`src/rtl/spi_master_ctrl.sv`:
```
// SPI initiator: serialises {op, data} RAM commands MSB first under ss_n and returns read-data bytes.
// Optional macro SPI_MASTER_TXN_CNT_EN adds a 16-bit completed-frame counter output txn_cnt.
module spi_master_ctrl #(
  parameter int RD_LATENCY = 2,
  parameter int CNT_W      = 4
) (
  input  logic       clk,
  input  logic       rst_n,
  input  logic       cmd_valid,
  output logic       cmd_ready,
  input  logic [1:0] cmd_op,
  input  logic [7:0] cmd_data,
  output logic       rsp_valid,
  output logic [7:0] rsp_data,
  output logic       busy,
  output logic       ss_n,
  output logic       mosi,
  input  logic       miso
`ifdef SPI_MASTER_TXN_CNT_EN
  ,
  output logic [15:0] txn_cnt
`endif
);

  // Handshake: a command transfers on the rising edge where cmd_valid && cmd_ready are both high;
  // cmd_ready is high only in IDLE and a request seen while not ready is ignored, not queued.

  typedef enum logic [2:0] {
    S_IDLE,
    S_START,
    S_SHIFT,
    S_WAIT,
    S_RECV,
    S_END
  } state_t;

  localparam logic [CNT_W-1:0] CNT_ONE    = CNT_W'(1);
  localparam logic [CNT_W-1:0] SHIFT_LAST = CNT_W'(9);
  localparam logic [CNT_W-1:0] WAIT_LAST  = CNT_W'(RD_LATENCY - 1);
  localparam logic [CNT_W-1:0] RECV_LAST  = CNT_W'(7);

  state_t           state_q, state_d;
  logic [CNT_W-1:0] cnt_q, cnt_d;
  logic [9:0]       shreg_q, shreg_d;
  logic             rd_q, rd_d;
  logic [7:0]       rx_q, rx_d;
  logic             ss_n_q, ss_n_d;
  logic             mosi_q, mosi_d;
  logic             cmd_ready_q, cmd_ready_d;
  logic             busy_q, busy_d;
  logic             rsp_valid_q, rsp_valid_d;
  logic [7:0]       rsp_data_q, rsp_data_d;
`ifdef SPI_MASTER_TXN_CNT_EN
  logic [15:0]      txn_cnt_q, txn_cnt_d;
`endif

  always_comb begin
    state_d     = state_q;
    cnt_d       = cnt_q;
    shreg_d     = shreg_q;
    rd_d        = rd_q;
    rx_d        = rx_q;
    ss_n_d      = ss_n_q;
    mosi_d      = 1'b0;
    cmd_ready_d = cmd_ready_q;
    busy_d      = busy_q;
    rsp_valid_d = 1'b0;
    rsp_data_d  = rsp_data_q;
    case (state_q)
      S_IDLE: begin
        if (cmd_valid && cmd_ready_q) begin
          state_d     = S_START;
          shreg_d     = {cmd_op, cmd_data};
          rd_d        = (cmd_op == 2'b11);
          cnt_d       = '0;
          ss_n_d      = 1'b0;
          busy_d      = 1'b1;
          cmd_ready_d = 1'b0;
        end
      end
      // START holds mosi low for the slave's command-check cycle while loading bit 9
      S_START: begin
        state_d = S_SHIFT;
        mosi_d  = shreg_q[9];
        shreg_d = {shreg_q[8:0], 1'b0};
        cnt_d   = '0;
      end
      S_SHIFT: begin
        if (cnt_q == SHIFT_LAST) begin
          cnt_d = '0;
          if (rd_q) begin
            state_d = S_WAIT;
          end else begin
            state_d = S_END;
            ss_n_d  = 1'b1;
          end
        end else begin
          mosi_d  = shreg_q[9];
          shreg_d = {shreg_q[8:0], 1'b0};
          cnt_d   = cnt_q + CNT_ONE;
        end
      end
      S_WAIT: begin
        if (cnt_q == WAIT_LAST) begin
          state_d = S_RECV;
          cnt_d   = '0;
        end else begin
          cnt_d = cnt_q + CNT_ONE;
        end
      end
      S_RECV: begin
        rx_d = {rx_q[6:0], miso};
        if (cnt_q == RECV_LAST) begin
          state_d     = S_END;
          cnt_d       = '0;
          ss_n_d      = 1'b1;
          rsp_valid_d = 1'b1;
          rsp_data_d  = {rx_q[6:0], miso};
        end else begin
          cnt_d = cnt_q + CNT_ONE;
        end
      end
      S_END: begin
        state_d     = S_IDLE;
        ss_n_d      = 1'b1;
        busy_d      = 1'b0;
        cmd_ready_d = 1'b1;
      end
      default: begin
        state_d     = S_IDLE;
        cnt_d       = '0;
        ss_n_d      = 1'b1;
        busy_d      = 1'b0;
        cmd_ready_d = 1'b1;
      end
    endcase
  end

`ifdef SPI_MASTER_TXN_CNT_EN
  // END is only ever entered from SHIFT or RECV, so this fires once per completed frame
  always_comb begin
    txn_cnt_d = txn_cnt_q;
    if (state_d == S_END && state_q != S_END) begin
      txn_cnt_d = txn_cnt_q + 16'd1;
    end
  end
`endif

  always_ff @(posedge clk) begin
    if (!rst_n) begin
      state_q     <= S_IDLE;
      cnt_q       <= '0;
      shreg_q     <= '0;
      rd_q        <= 1'b0;
      rx_q        <= '0;
      ss_n_q      <= 1'b1;
      mosi_q      <= 1'b0;
      cmd_ready_q <= 1'b1;
      busy_q      <= 1'b0;
      rsp_valid_q <= 1'b0;
      rsp_data_q  <= '0;
`ifdef SPI_MASTER_TXN_CNT_EN
      txn_cnt_q   <= '0;
`endif
    end else begin
      state_q     <= state_d;
      cnt_q       <= cnt_d;
      shreg_q     <= shreg_d;
      rd_q        <= rd_d;
      rx_q        <= rx_d;
      ss_n_q      <= ss_n_d;
      mosi_q      <= mosi_d;
      cmd_ready_q <= cmd_ready_d;
      busy_q      <= busy_d;
      rsp_valid_q <= rsp_valid_d;
      rsp_data_q  <= rsp_data_d;
`ifdef SPI_MASTER_TXN_CNT_EN
      txn_cnt_q   <= txn_cnt_d;
`endif
    end
  end

  assign cmd_ready = cmd_ready_q;
  assign rsp_valid = rsp_valid_q;
  assign rsp_data  = rsp_data_q;
  assign busy      = busy_q;
  assign ss_n      = ss_n_q;
  assign mosi      = mosi_q;
`ifdef SPI_MASTER_TXN_CNT_EN
  assign txn_cnt   = txn_cnt_q;
`endif

endmodule

```
`config.mk`:
```
export PLATFORM = asap7
export DESIGN_NAME = spi_master_ctrl
export DESIGN_NICKNAME = d
export VERILOG_FILES = /design/src/rtl/spi_master_ctrl.sv
export SDC_FILE = /design/constraint.sdc
export NUM_CORES = 1
export LEC_CHECK = 0
export BUFFER_PORTS_ARGS = -buffer_cell BUFx2_ASAP7_75t_R
export CORE_UTILIZATION = 58
export CORNER = BC
export DETAILED_ROUTE_END_ITERATION = 10
export PLACE_DENSITY_LB_ADDON = 0.08
export SYNTH_ARGS = -nofsm -noshare
export SYNTH_HDL_FRONTEND = slang
export SYNTH_SLANG_ARGS = --single-unit
```
`constraint.sdc`:
```
# times in ps, capacitances in fF
create_clock -name clk -period 220 [get_ports clk]
set_input_delay 22 -clock clk [delete_from_list [all_inputs] [get_ports clk]]
set_output_delay 22 -clock clk [all_outputs]
set_load 0.5 [all_outputs]
```
==> tab_implementation.tex, run 1 <==
\begin{tabular}{lr}
\hline
Metric & Value \\
\hline
\multicolumn{2}{l}{\textbf{Status}} \\
\quad Run status & finished, final reports clean \\
\multicolumn{2}{l}{\textbf{Clock tree}} \\
\quad Clock slew at reported path FFs & 27 ps \\
\quad CTS sink cnt & 38 \\
\quad Clock H-tree levels & 2 \\
\quad Hold-fix buffers at CTS & 0 \\
\quad Skew-Pair Late Insertion Delay & 40 ps \\
\quad Maximum number of buffers from clock root to sink & 2 \\
\quad Clk Tree Root Cell & BUFx2\_ASAP7\_75t\_R \\
\quad Number of buffers added for setup after CTS & 0 \\
\quad TritonCTS clock tree & built \\
\quad TritonCTS buffer count & 5 \\
\quad Post-CTS sizing & 0 \\
\multicolumn{2}{l}{\textbf{Power and ir drop}} \\
\quad Switching Power & 385 uW \\
\quad Share of total power in sequential cells & 0.376 \\
\quad Part of the total power dissipated in combinational logic & 0.492 \\
\quad Clock network power share & 0.132 \\
\quad Int Pwr & 666 uW \\
\quad Maximum vdd drop & 0.00617 V \\
\quad Static power due to leakage & 0.0199 uW \\
\quad Cell area power density & about 33000 nW/um\^{}2 \\
\quad Switching share of power & 0.366 \\
\multicolumn{2}{l}{\textbf{Finish}} \\
\quad Area growth from synthesis to layout & 11.9\% \\
\quad FF+latch area & 11.1 sq um \\
\quad Fraction of final layout cells with drive strength greater than 1 & 0.391 \\
\quad Post-Layout Inst Area & 31.9 sq um \\
\quad Antenna cells & 0 \\
\quad Layout Nets & 274 \\
\quad Total of fill cells in the finished design & 272 \\
\quad Area of the multi-input gates & between 10 and 15 sq um \\
\multicolumn{2}{l}{\textbf{Worst setup path}} \\
\quad Endpoint of the worst-slack reg-to-reg timing path & shreg\_q[7] \\
\quad Worst reg2reg path depth & 5 \\
\quad Setup slack, reg-to-reg & 23 ps \\
\quad CP peak stage delay & 67 ps \\
\quad Data arrival at the endpoint of the critical path & $\sim$230 ps \\
\quad Startpoint kind of the worst setup timing path & flip-flop \\
\quad Startpoint of the worst register-to-register path & state\_q[0] \\
\quad Data required time of the worst path & about 250 ps \\
\quad CP cell instances & INVx1 -> AO21x1 -> AO22x2 -> NAND2x1 -> OA211x2 \\
\quad Slowest cell on crit path & DFFHQNx1\_ASAP7\_75t\_R \\
\quad Path type of the worst setup path & flip-flop to flip-flop \\
\quad Maximum fanout along the worst path & 11 \\
\quad Critical path endpoint category & flip-flop \\
\multicolumn{2}{l}{\textbf{Synthesis}} \\
\quad Cell variety after synth & 31 \\
\quad Portion of the post-synthesis area used by sequential elements & 0.388 \\
\quad Dominant synthesized flop cell & DFFHQNx1\_ASAP7\_75t\_R \\
\quad Average footprint of a synthesized cell & about 0.12 sq um \\
\quad Portion of synthesized cell area occupied by the leading cell type & 0.388 \\
\quad Count of mapped cells out of synthesis & 231 \\
\quad Synth warnings & 1 \\
\quad Total standard cell area after synthesis & 28.5 sq um \\
\quad Cell taking the most area after synthesis & DFFHQNx1\_ASAP7\_75t\_R \\
\quad Cell types occupying the most area after synthesis & DFFHQNx1\_ASAP7\_75t\_R, OA211x2\_ASAP7\_75t\_R, AO21x1\_ASAP7\_75t\_R, INVx1\_ASAP7\_75t\_R, NAND2x1\_ASAP7\_75t\_R \\
\quad Cell with the most instances after synthesis & INVx1\_ASAP7\_75t\_R \\
\quad Number of flip-flops and latches in the synthesized netlist & 38 \\
\quad Nets in the synthesized netlist & 245 \\
\quad Top cell types by occurrence after synthesis & INVx1\_ASAP7\_75t\_R, DFFHQNx1\_ASAP7\_75t\_R, OA211x2\_ASAP7\_75t\_R \\
\quad Share of synthesized registers carrying an async set or reset & 0 \\
\multicolumn{2}{l}{\textbf{Global route}} \\
\quad Total global routing track utilization & 0.0779 \\
\quad Via count of the first global-routing pass & 1880 \\
\quad Overflow left after global routing & 0 \\
\quad Largest net degree at the start of global routing & 26 \\
\quad Wire length of the first global-routing pass & 810 microns \\
\multicolumn{2}{l}{\textbf{Routing}} \\
\quad Initial drt markers & 67 \\
\quad Count of antenna-violating nets left after detailed routing & 0 \\
\quad Number of detailed-routing iterations run before antenna repair & 3 \\
\quad Wire length reported by the detailed router & 487 microns \\
\quad Post-detailed-route via-to-cell ratio & approximately 6.6 \\
\quad Post-route DRC & 0 \\
\quad Wire length per cell after detailed routing & 1.57 microns \\
\quad Detailed-route via count & approximately 2000 \\
\multicolumn{2}{l}{\textbf{Hold path}} \\
\quad Hold Crit Endpoint & rd\_q \\
\quad Hold Startpoint & cmd\_op[0] \\
\quad Worst hold stages & 3 \\
\quad Class of the tightest hold or removal check & input pin to flip-flop \\
\multicolumn{2}{l}{\textbf{Timing}} \\
\quad Worst slew margin relative to its limit & 0.789 \\
\quad Hold Worst Slack & approximately 6.5 ps \\
\quad Number of endpoints failing setup at the final stage & 0 \\
\quad Tightest Pin Transition & 67.4 ps \\
\quad Count of final hold-check violations & 0 \\
\quad Part of the cycle the worst path needs & 0.897 \\
\quad Max Fclk & 5070 MHz \\
\quad Clock Skews & between 3 and 4 ps \\
\quad Count of final max-slew check failures & 0 \\
\quad RSZ-0062 raised after global routing & false \\
\quad Total negative setup slack & 0 ps \\
\quad Final min period & 197 ps \\
\multicolumn{2}{l}{\textbf{Die}} \\
\quad Die H & 9.01 microns \\
\quad Die extent in x & $\sim$9 microns \\
\quad I/O pins & 27 \\
\quad Die area & $\sim$81 sq um \\
\quad Placement Rows & 25 \\
\quad Core Box Area & 47.0 sq um \\
\quad Starting utilization of the core area & 0.607 \\
\multicolumn{2}{l}{\textbf{Placement}} \\
\quad Detailed placement HPWL & $\sim$340 microns \\
\quad Count of input and output buffers & 26 \\
\quad Global placement routability congestion & 0.531 \\
\quad Total placed instance area & 31.2 sq um \\
\multicolumn{2}{l}{\textbf{Job}} \\
\quad \# Max-Cap Violations & 0 \\
\hline
\end{tabular}
## worst max-delay path: cells and delay by family (launching register included)
| family | cells | cell delay, ps |
|---|---|---|
| and+or+nand+nor | 1 | 30 |
| buffers and inverters | 1 | 15 |
| DFF | 1 | 67 |
| AOI/OAI and AO/OA | 3 | 75 |
## state kept, by name, indices dropped and copies added, names as in the netlist
register / count
state_q: 3
rd_q: 1
rsp_valid: 1
mosi: 1
cnt_q: 4
busy: 1
rsp_data: 8
ss_n: 1
rx_q: 7
cmd_ready: 1
shreg_q: 10
## how the worst max path moves through the flow
stage,start,endpoint
floorplan,state_q[1],rsp_data[6]
global placement,state_q[0],shreg_q[5]
detailed placement,state_q[0],shreg_q[5]
CTS,state_q[0],shreg_q[7]
global route,state_q[0],shreg_q[4]
finish,state_q[0],shreg_q[7]
## cell usage in the layout, fill, tap and decap left out, types with 3 or more instances in the layout
master and n:
DFFHQNx1_ASAP7_75t_R 38, INVx1_ASAP7_75t_R 41, AND3x1_ASAP7_75t_R 11, OAI21x1_ASAP7_75t_R 3, AO21x1_ASAP7_75t_R 29, NOR2x1_ASAP7_75t_R 4, AND2x2_ASAP7_75t_R 10, OA211x2_ASAP7_75t_R 30
AOI21x1_ASAP7_75t_R 3, BUFx2_ASAP7_75t_R 32, OR3x1_ASAP7_75t_R 9, BUFx3_ASAP7_75t_R 8, OA21x2_ASAP7_75t_R 10, NAND2x1_ASAP7_75t_R 12
## through the flow
stage | worst slack (ps) | cells | util | total power (uW)
detailed placement | 25.1 | 302 | 0.664 | 918
floorplan | 43.5 | 231 | - | 866
global route | 17.1 | 311 | 0.679 | 1080
global placement | 25.7 | 302 | 0.664 | 917
finish | 22.6 | 311 | 0.679 | 1050
CTS | 25.6 | 310 | 0.677 | 1050
## cell type report
class,count,share of cell area
sequential,38,0.347
clock inverter,2,0.00457
multi-input combinational,137,0.441
inverter,42,0.0580
clock buffer,6,0.0151
timing repair buffer,36,0.0882
tap,50,0.0457
## power groups by stage
stage / clock network [uW] / logic, uW / registers, uW
after detailed placement: 0 / 512 / 406
after global placement: 0 / 511 / 405
final: 139 / 517 / 395
after CTS: 140 / 514 / 395
after global routing: 147 / 537 / 398
after floorplan: 0 / 474 / 393
## metal layers
layer  global-route usage  up-vias  wire [microns]
M1                      -      845               -
M2                  0.181     1087             196
M3                  0.148       88             234
M4                 0.0250       24              37
M5                 0.0262        0              19
M6                      0        0               0
M7                      0        -               0
## kinds of logic after synthesis
group	synth area share
and+or+nand+nor	0.178
AOI/OAI and AO/OA	0.304
buffers and inverters	0.118
DFF	0.388
xor gates and xnor gates	0.0118
Note: power is estimated with default switching activity, not from simulation.
==> inputs of run 2 (changes only) <==
Settings changed: RECOVER_POWER set to 50.
==> tab_implementation.tex, run 2 (synthesis gave the netlist of run 1 again) <==
\begin{tabular}{lr}
\hline
Metric & Value \\
\hline
\multicolumn{2}{l}{\textbf{Worst setup path}} \\
\quad Startpoint of the worst register-to-register path & state\_q[1] (was state\_q[0]) \\
\quad Origin of the worst setup path & state\_q[1] (was state\_q[0]) \\
\quad Slowest cell on crit path & DFFHQNx1\_ASAP7\_75t\_R (unchanged) \\
\quad Path type of the worst setup path & flip-flop to flip-flop (unchanged) \\
\quad Startpoint kind of the worst setup timing path & flip-flop (unchanged) \\
\quad Critical path endpoint category & flip-flop (unchanged) \\
\quad Maximum fanout along the worst path & 17 (was 11) \\
\quad Data required time of the worst path & 251 ps (was 252 ps) \\
\quad Data arrival at the endpoint of the critical path & 235 ps (was 229 ps) \\
\quad CP peak stage delay & 57 ps (was 67 ps) \\
\quad CP cell instances & BUFx2 -> NAND2x1 -> OR4x1 -> BUFx2 -> NAND2x1 -> OA211x2 (was INVx1 -> AO21x1 -> AO22x2 -> NAND2x1 -> OA211x2) \\
\multicolumn{2}{l}{\textbf{Routing}} \\
\quad Post-route DRC & 0 (unchanged) \\
\quad Number of detailed-routing iterations run before antenna repair & 4 (was 3) \\
\quad Detailed-route via count & 2026 (was 2044) \\
\quad Initial drt markers & 50 (was 67) \\
\quad Count of antenna-violating nets left after detailed routing & 0 (unchanged) \\
\quad Wire length per cell after detailed routing & 1.56 microns (was 1.57 microns) \\
\quad Wire length reported by the detailed router & 485 microns (was 487 microns) \\
\quad Post-detailed-route via-to-cell ratio & 6.51 (was 6.57) \\
\multicolumn{2}{l}{\textbf{Clock tree}} \\
\quad Clock slew at reported path FFs & 27 ps (about the same) \\
\quad Skew-Pair Late Insertion Delay & 39 ps (was 40 ps) \\
\quad Hold-fix buffers at CTS & 0 (unchanged) \\
\quad Clock H-tree levels & 2 (unchanged) \\
\quad TritonCTS buffer count & 5 (unchanged) \\
\quad CTS sink cnt & 38 (unchanged) \\
\quad Post-CTS sizing & 0 (unchanged) \\
\quad Number of buffers added for setup after CTS & 0 (unchanged) \\
\quad TritonCTS clock tree & built (unchanged) \\
\quad Maximum number of buffers from clock root to sink & 2 (unchanged) \\
\quad Clk Tree Root Cell & BUFx2\_ASAP7\_75t\_R (unchanged) \\
\multicolumn{2}{l}{\textbf{Timing}} \\
\quad Final min period & 203 ps (was 197 ps) \\
\quad Count of final hold-check violations & 0 (unchanged) \\
\quad Part of the cycle the worst path needs & 0.924 (was 0.897) \\
\quad Tightest Pin Transition & 67.2 ps (was 67.4 ps) \\
\quad Clock Skews & 3.60 ps (was 3.62 ps) \\
\quad Worst slew margin relative to its limit & 0.790 (was 0.789) \\
\quad Count of final max-slew check failures & 0 (unchanged) \\
\quad Hold Worst Slack & 6.35 ps (was 6.54 ps) \\
\quad RSZ-0062 raised after global routing & false (unchanged) \\
\quad Total negative setup slack & 0 ps (unchanged) \\
\quad Number of endpoints failing setup at the final stage & 0 (unchanged) \\
\quad Max Fclk & 4920 MHz (was 5070 MHz) \\
\multicolumn{2}{l}{\textbf{Power and ir drop}} \\
\quad Cell area power density & 32800 nW/um\^{}2 (was 32900 nW/um\^{}2) \\
\quad Static power due to leakage & 0.0196 uW (was 0.0199 uW) \\
\quad Maximum vdd drop & 0.00613 V (was 0.00617 V) \\
\multicolumn{2}{l}{\textbf{Die}} \\
\quad Die H & 9.01 microns (unchanged) \\
\quad Starting utilization of the core area & 0.607 (unchanged) \\
\quad I/O pins & 27 (unchanged) \\
\quad Die extent in x & 9.01 microns (unchanged) \\
\quad Placement Rows & 25 (unchanged) \\
\quad Core Box Area & 47.0 sq um (unchanged) \\
\quad Die area & 81.2 sq um (unchanged) \\
\multicolumn{2}{l}{\textbf{Finish}} \\
\quad Fraction of final layout cells with drive strength greater than 1 & 0.391 (unchanged) \\
\quad Layout Nets & 274 (unchanged) \\
\quad Reg with most FFs & shreg\_q (unchanged) \\
\quad Area growth from synthesis to layout & 11.4\% (was 11.9\%) \\
\quad Most common cell after layout, fill and taps aside & INVx1\_ASAP7\_75t\_R (unchanged) \\
\quad Max reg flops & 10 (unchanged) \\
\quad Highest-count cells in the layout ignoring fill and taps & INVx1\_ASAP7\_75t\_R, DFFHQNx1\_ASAP7\_75t\_R, BUFx2\_ASAP7\_75t\_R (unchanged) \\
\quad Antenna cells & 0 (unchanged) \\
\multicolumn{2}{l}{\textbf{Placement}} \\
\quad Global placement routability congestion & 0.531 (unchanged) \\
\quad Detailed placement HPWL & 342 microns (unchanged) \\
\quad Count of input and output buffers & 26 (unchanged) \\
\multicolumn{2}{l}{\textbf{Hold path}} \\
\quad Hold Startpoint & cmd\_op[0] (unchanged) \\
\quad Class of the tightest hold or removal check & input pin to flip-flop (unchanged) \\
\multicolumn{2}{l}{\textbf{Global route}} \\
\quad Total global routing track utilization & 0.0779 (unchanged) \\
\quad Largest net degree at the start of global routing & 26 (unchanged) \\
\quad Via count of the first global-routing pass & 1880 (unchanged) \\
\quad Overflow left after global routing & 0 (unchanged) \\
\quad Wire length of the first global-routing pass & 810 microns (unchanged) \\
\multicolumn{2}{l}{\textbf{Status}} \\
\quad Run status & finished, final reports clean (unchanged) \\
\multicolumn{2}{l}{\textbf{Job}} \\
\quad \# Max-Cap Violations & 0 (unchanged) \\
\hline
\end{tabular}
[run 2: cell count changes in the layout (fill, tap and decap cells not counted)]
cell and delta:
BUFx6f_ASAP7_75t_R -1, BUFx2_ASAP7_75t_R +4, BUFx3_ASAP7_75t_R -3
[run 2: through the flow]
step                power (uW)  setup WS, ps  utilization  instances  area (sq um)
finish                    1040          16.8        0.676        311          31.8
global route              1080          13.6        0.676        311          31.8
CTS                       1050          25.6        0.677        310          31.8
detailed placement         918          25.1        0.664        302          31.2
global placement           917          25.7        0.664        302          31.2
floorplan                  866          43.5            -        231          28.5
[run 2: per-layer routing]
metal  vias up  global-route usage  wire length [microns]
M7           -                   0                      0
M6           0                   0                      0
M5           0              0.0262                     19
M4          22              0.0250                     40
M3         104               0.148                    232
M2        1055               0.181                    192
M1         845                   -                      -
[run 2: area by class of cell]
class	count	area [sq um]
flip-flops and latches	38	11.1
well taps	50	1.46
clock inverters	2	0.146
inverters	42	1.85
repair buffers	36	2.70
multi-input cells	137	14.1
clock buffers	6	0.481
fillers	276	15.2
[run 2: worst paths after layout]
check / end / slack, ps / cells after the start
worst min register to register: mosi / 42 / 2
worst min-delay path: rd_q / 6 / 3
worst max register to register: rsp_data[0] / 17 / 6
worst max-delay path: rsp_data[0] / 17 / 6
[run 2: critical path: cells and delay by family, from the launching register on]
| kind | cells | cell delay (ps) |
|---|---|---|
| buffers and inverters | 2 | 59 |
| flip-flops | 1 | 57 |
| AO/OA/AOI/OAI | 1 | 21 |
| AND/OR/NAND/NOR | 3 | 52 |
[run 2: report_power, final]
part,internal (uW),switching [uW],leakage [uW]
logic,257,252,0.0131
clock network,46.8,92.3,0.000402
registers,355,39.1,0.00615
==> inputs of run 3 (changes only) <==
Settings changed: MAX_ROUTING_LAYER set to M5.
==> tab_implementation.tex, run 3 (synthesis gave the netlist of run 1 again) <==
\begin{tabular}{lr}
\hline
Metric & Value \\
\hline
\multicolumn{2}{l}{\textbf{Routing}} \\
\quad Count of antenna-violating nets left after detailed routing & 0 (unchanged) \\
\quad Number of detailed-routing iterations run before antenna repair & 3 (was 4) \\
\quad Post-detailed-route via-to-cell ratio & 6.47 (was 6.51) \\
\quad Initial drt markers & 60 (was 50) \\
\quad Wire length reported by the detailed router & 465 microns (was 485 microns) \\
\quad Post-route DRC & 0 (unchanged) \\
\quad Wire length per cell after detailed routing & 1.50 microns (was 1.56 microns) \\
\quad Detailed-route via count & 1999 (was 2026) \\
\multicolumn{2}{l}{\textbf{Power and ir drop}} \\
\quad Overall power consumption & 1080 uW (was 1040 uW) \\
\quad Int Pwr & 704 uW (was 659 uW) \\
\quad Cell area power density & 33700 nW/um\^{}2 (was 32800 nW/um\^{}2) \\
\quad Part of the total power dissipated in combinational logic & 0.471 (was 0.488) \\
\quad Switching Power & 373 uW (was 384 uW) \\
\quad Share of total power in sequential cells & 0.366 (was 0.378) \\
\quad Static power due to leakage & 0.0199 uW (was 0.0196 uW) \\
\quad Clock network power share & 0.163 (was 0.133) \\
\quad Maximum vdd drop & 0.00755 V (was 0.00613 V) \\
\quad Switching share of power & 0.347 (was 0.368) \\
\multicolumn{2}{l}{\textbf{Clock tree}} \\
\quad TritonCTS clock tree & built (unchanged) \\
\quad CTS sink cnt & 38 (unchanged) \\
\quad Skew-Pair Late Insertion Delay & 39 ps (about the same) \\
\quad Post-CTS sizing & 0 (unchanged) \\
\quad Number of buffers added for setup after CTS & 0 (unchanged) \\
\quad TritonCTS buffer count & 5 (unchanged) \\
\quad Maximum number of buffers from clock root to sink & 2 (unchanged) \\
\quad Clk Tree Root Cell & BUFx2\_ASAP7\_75t\_R (unchanged) \\
\quad Hold-fix buffers at CTS & 0 (unchanged) \\
\quad Clock slew at reported path FFs & 25 ps (was 27 ps) \\
\quad Clock H-tree levels & 2 (unchanged) \\
\multicolumn{2}{l}{\textbf{Finish}} \\
\quad Max reg flops & 10 (unchanged) \\
\quad Fraction of final layout cells with drive strength greater than 1 & 0.386 (was 0.391) \\
\quad Layout Nets & 273 (was 274) \\
\quad Area growth from synthesis to layout & 11.9\% (was 11.4\%) \\
\quad Antenna cells & 0 (unchanged) \\
\quad Post-Layout Inst Area & 31.9 sq um (was 31.8 sq um) \\
\quad Most common cell after layout, fill and taps aside & INVx1\_ASAP7\_75t\_R (unchanged) \\
\quad Final core area utilization & 0.679 (was 0.676) \\
\quad Highest-count cells in the layout ignoring fill and taps & INVx1\_ASAP7\_75t\_R, DFFHQNx1\_ASAP7\_75t\_R, BUFx2\_ASAP7\_75t\_R (unchanged) \\
\quad Reg with most FFs & shreg\_q (unchanged) \\
\multicolumn{2}{l}{\textbf{Hold path}} \\
\quad Class of the tightest hold or removal check & input pin to flip-flop (unchanged) \\
\multicolumn{2}{l}{\textbf{Worst setup path}} \\
\quad Maximum fanout along the worst path & 17 (unchanged) \\
\quad Path type of the worst setup path & flip-flop to flip-flop (unchanged) \\
\quad Data arrival at the endpoint of the critical path & 231 ps (was 235 ps) \\
\quad Startpoint kind of the worst setup timing path & flip-flop (unchanged) \\
\quad Data required time of the worst path & 250 ps (was 251 ps) \\
\quad Critical path endpoint category & flip-flop (unchanged) \\
\multicolumn{2}{l}{\textbf{Placement}} \\
\quad Total placed instance area & 31.2 sq um (unchanged) \\
\quad Detailed placement HPWL & 338 microns (was 342 microns) \\
\quad Global placement routability congestion & 0.553 (was 0.531) \\
\quad Count of input and output buffers & 26 (unchanged) \\
\multicolumn{2}{l}{\textbf{Timing}} \\
\quad Final min period & 201 ps (was 203 ps) \\
\quad Max Fclk & 4970 MHz (was 4920 MHz) \\
\quad Part of the cycle the worst path needs & 0.914 (was 0.924) \\
\quad Count of final max-slew check failures & 0 (unchanged) \\
\quad Clock Skews & 3.67 ps (was 3.60 ps) \\
\quad Number of endpoints failing setup at the final stage & 0 (unchanged) \\
\quad Hold Worst Slack & 3.86 ps (was 6.35 ps) \\
\quad Count of final hold-check violations & 0 (unchanged) \\
\quad Tightest Pin Transition & 67.1 ps (was 67.2 ps) \\
\quad RSZ-0062 raised after global routing & false (unchanged) \\
\quad Total negative setup slack & 0 ps (unchanged) \\
\quad Worst slew margin relative to its limit & 0.790 (about the same) \\
\multicolumn{2}{l}{\textbf{Die}} \\
\quad Die H & 9.01 microns (unchanged) \\
\quad Die extent in x & 9.01 microns (unchanged) \\
\quad I/O pins & 27 (unchanged) \\
\quad Starting utilization of the core area & 0.607 (unchanged) \\
\quad Core Box Area & 47.0 sq um (unchanged) \\
\quad Placement Rows & 25 (unchanged) \\
\quad Die area & 81.2 sq um (unchanged) \\
\multicolumn{2}{l}{\textbf{Global route}} \\
\quad Wire length of the first global-routing pass & 783 microns (was 810 microns) \\
\quad Via count of the first global-routing pass & 1876 (was 1880) \\
\quad Overflow left after global routing & 0 (unchanged) \\
\quad Largest net degree at the start of global routing & 29 (was 26) \\
\quad Total global routing track utilization & 0.0993 (was 0.0779) \\
\multicolumn{2}{l}{\textbf{Status}} \\
\quad Run status & finished, final reports clean (unchanged) \\
\multicolumn{2}{l}{\textbf{Job}} \\
\quad \# Max-Cap Violations & 0 (unchanged) \\
\hline
\end{tabular}
## run 3: changes by cell type in the layout (fill, tap and decap cells not counted), sizes merged
cell	change
INV	-2
## run 3: cell type report
class / instances / area, sq um
clock buffers: 7 / 0.831
fillers: 256 / 15.1
inverters: 42 / 1.85
multi-input cells: 137 / 14.1
flip-flops and latches: 38 / 11.1
well taps: 50 / 1.46
repair buffers: 35 / 2.62
## run 3: worst max-delay path, stage by stage (launching register included)
cell and delay (ps):
DFFHQNx1_ASAP7_75t_R 56, BUFx2_ASAP7_75t_R 28, NAND2x1_ASAP7_75t_R 10, OR4x1_ASAP7_75t_R 27, BUFx2_ASAP7_75t_R 31, NAND2x1_ASAP7_75t_R 15, OA211x2_ASAP7_75t_R 21
## run 3: power groups by stage
| stage | clock (uW) | sequential, uW | combinational [uW] |
|---|---|---|---|
| after floorplan | 0 | 393 | 474 |
| after global placement | 0 | 405 | 511 |
| after detailed placement | 0 | 406 | 511 |
| after CTS | 177 | 395 | 513 |
| after global routing | 185 | 397 | 529 |
| final | 176 | 394 | 508 |
## run 3: through the flow
stage,instances,setup slack [ps]
floorplan,231,43.5
finish,309,19.0
detailed placement,302,23.9
global placement,302,25.6
global route,309,13.0
CTS,309,26.3
## run 3: worst paths after layout
kind	start	depth (start not counted)	to	slack [ps]
max	state_q[1]	6	rsp_data[0]	19
max reg2reg	state_q[1]	6	rsp_data[0]	19
min reg2reg	shreg_q[9]	2	mosi	43
min	miso	2	rsp_data[0]	4
## run 3: metal layers
| metal | vias to the layer above | global-route usage | wire [microns] |
|---|---|---|---|
| M2 | 1059 | 0.164 | 190 |
| M4 | 22 | 0.0271 | 32 |
| M6 | 0 | - | 0 |
| M1 | 842 | - | - |
| M3 | 76 | 0.154 | 224 |
| M7 | - | - | 0 |
| M5 | 0 | 0.0273 | 17 |
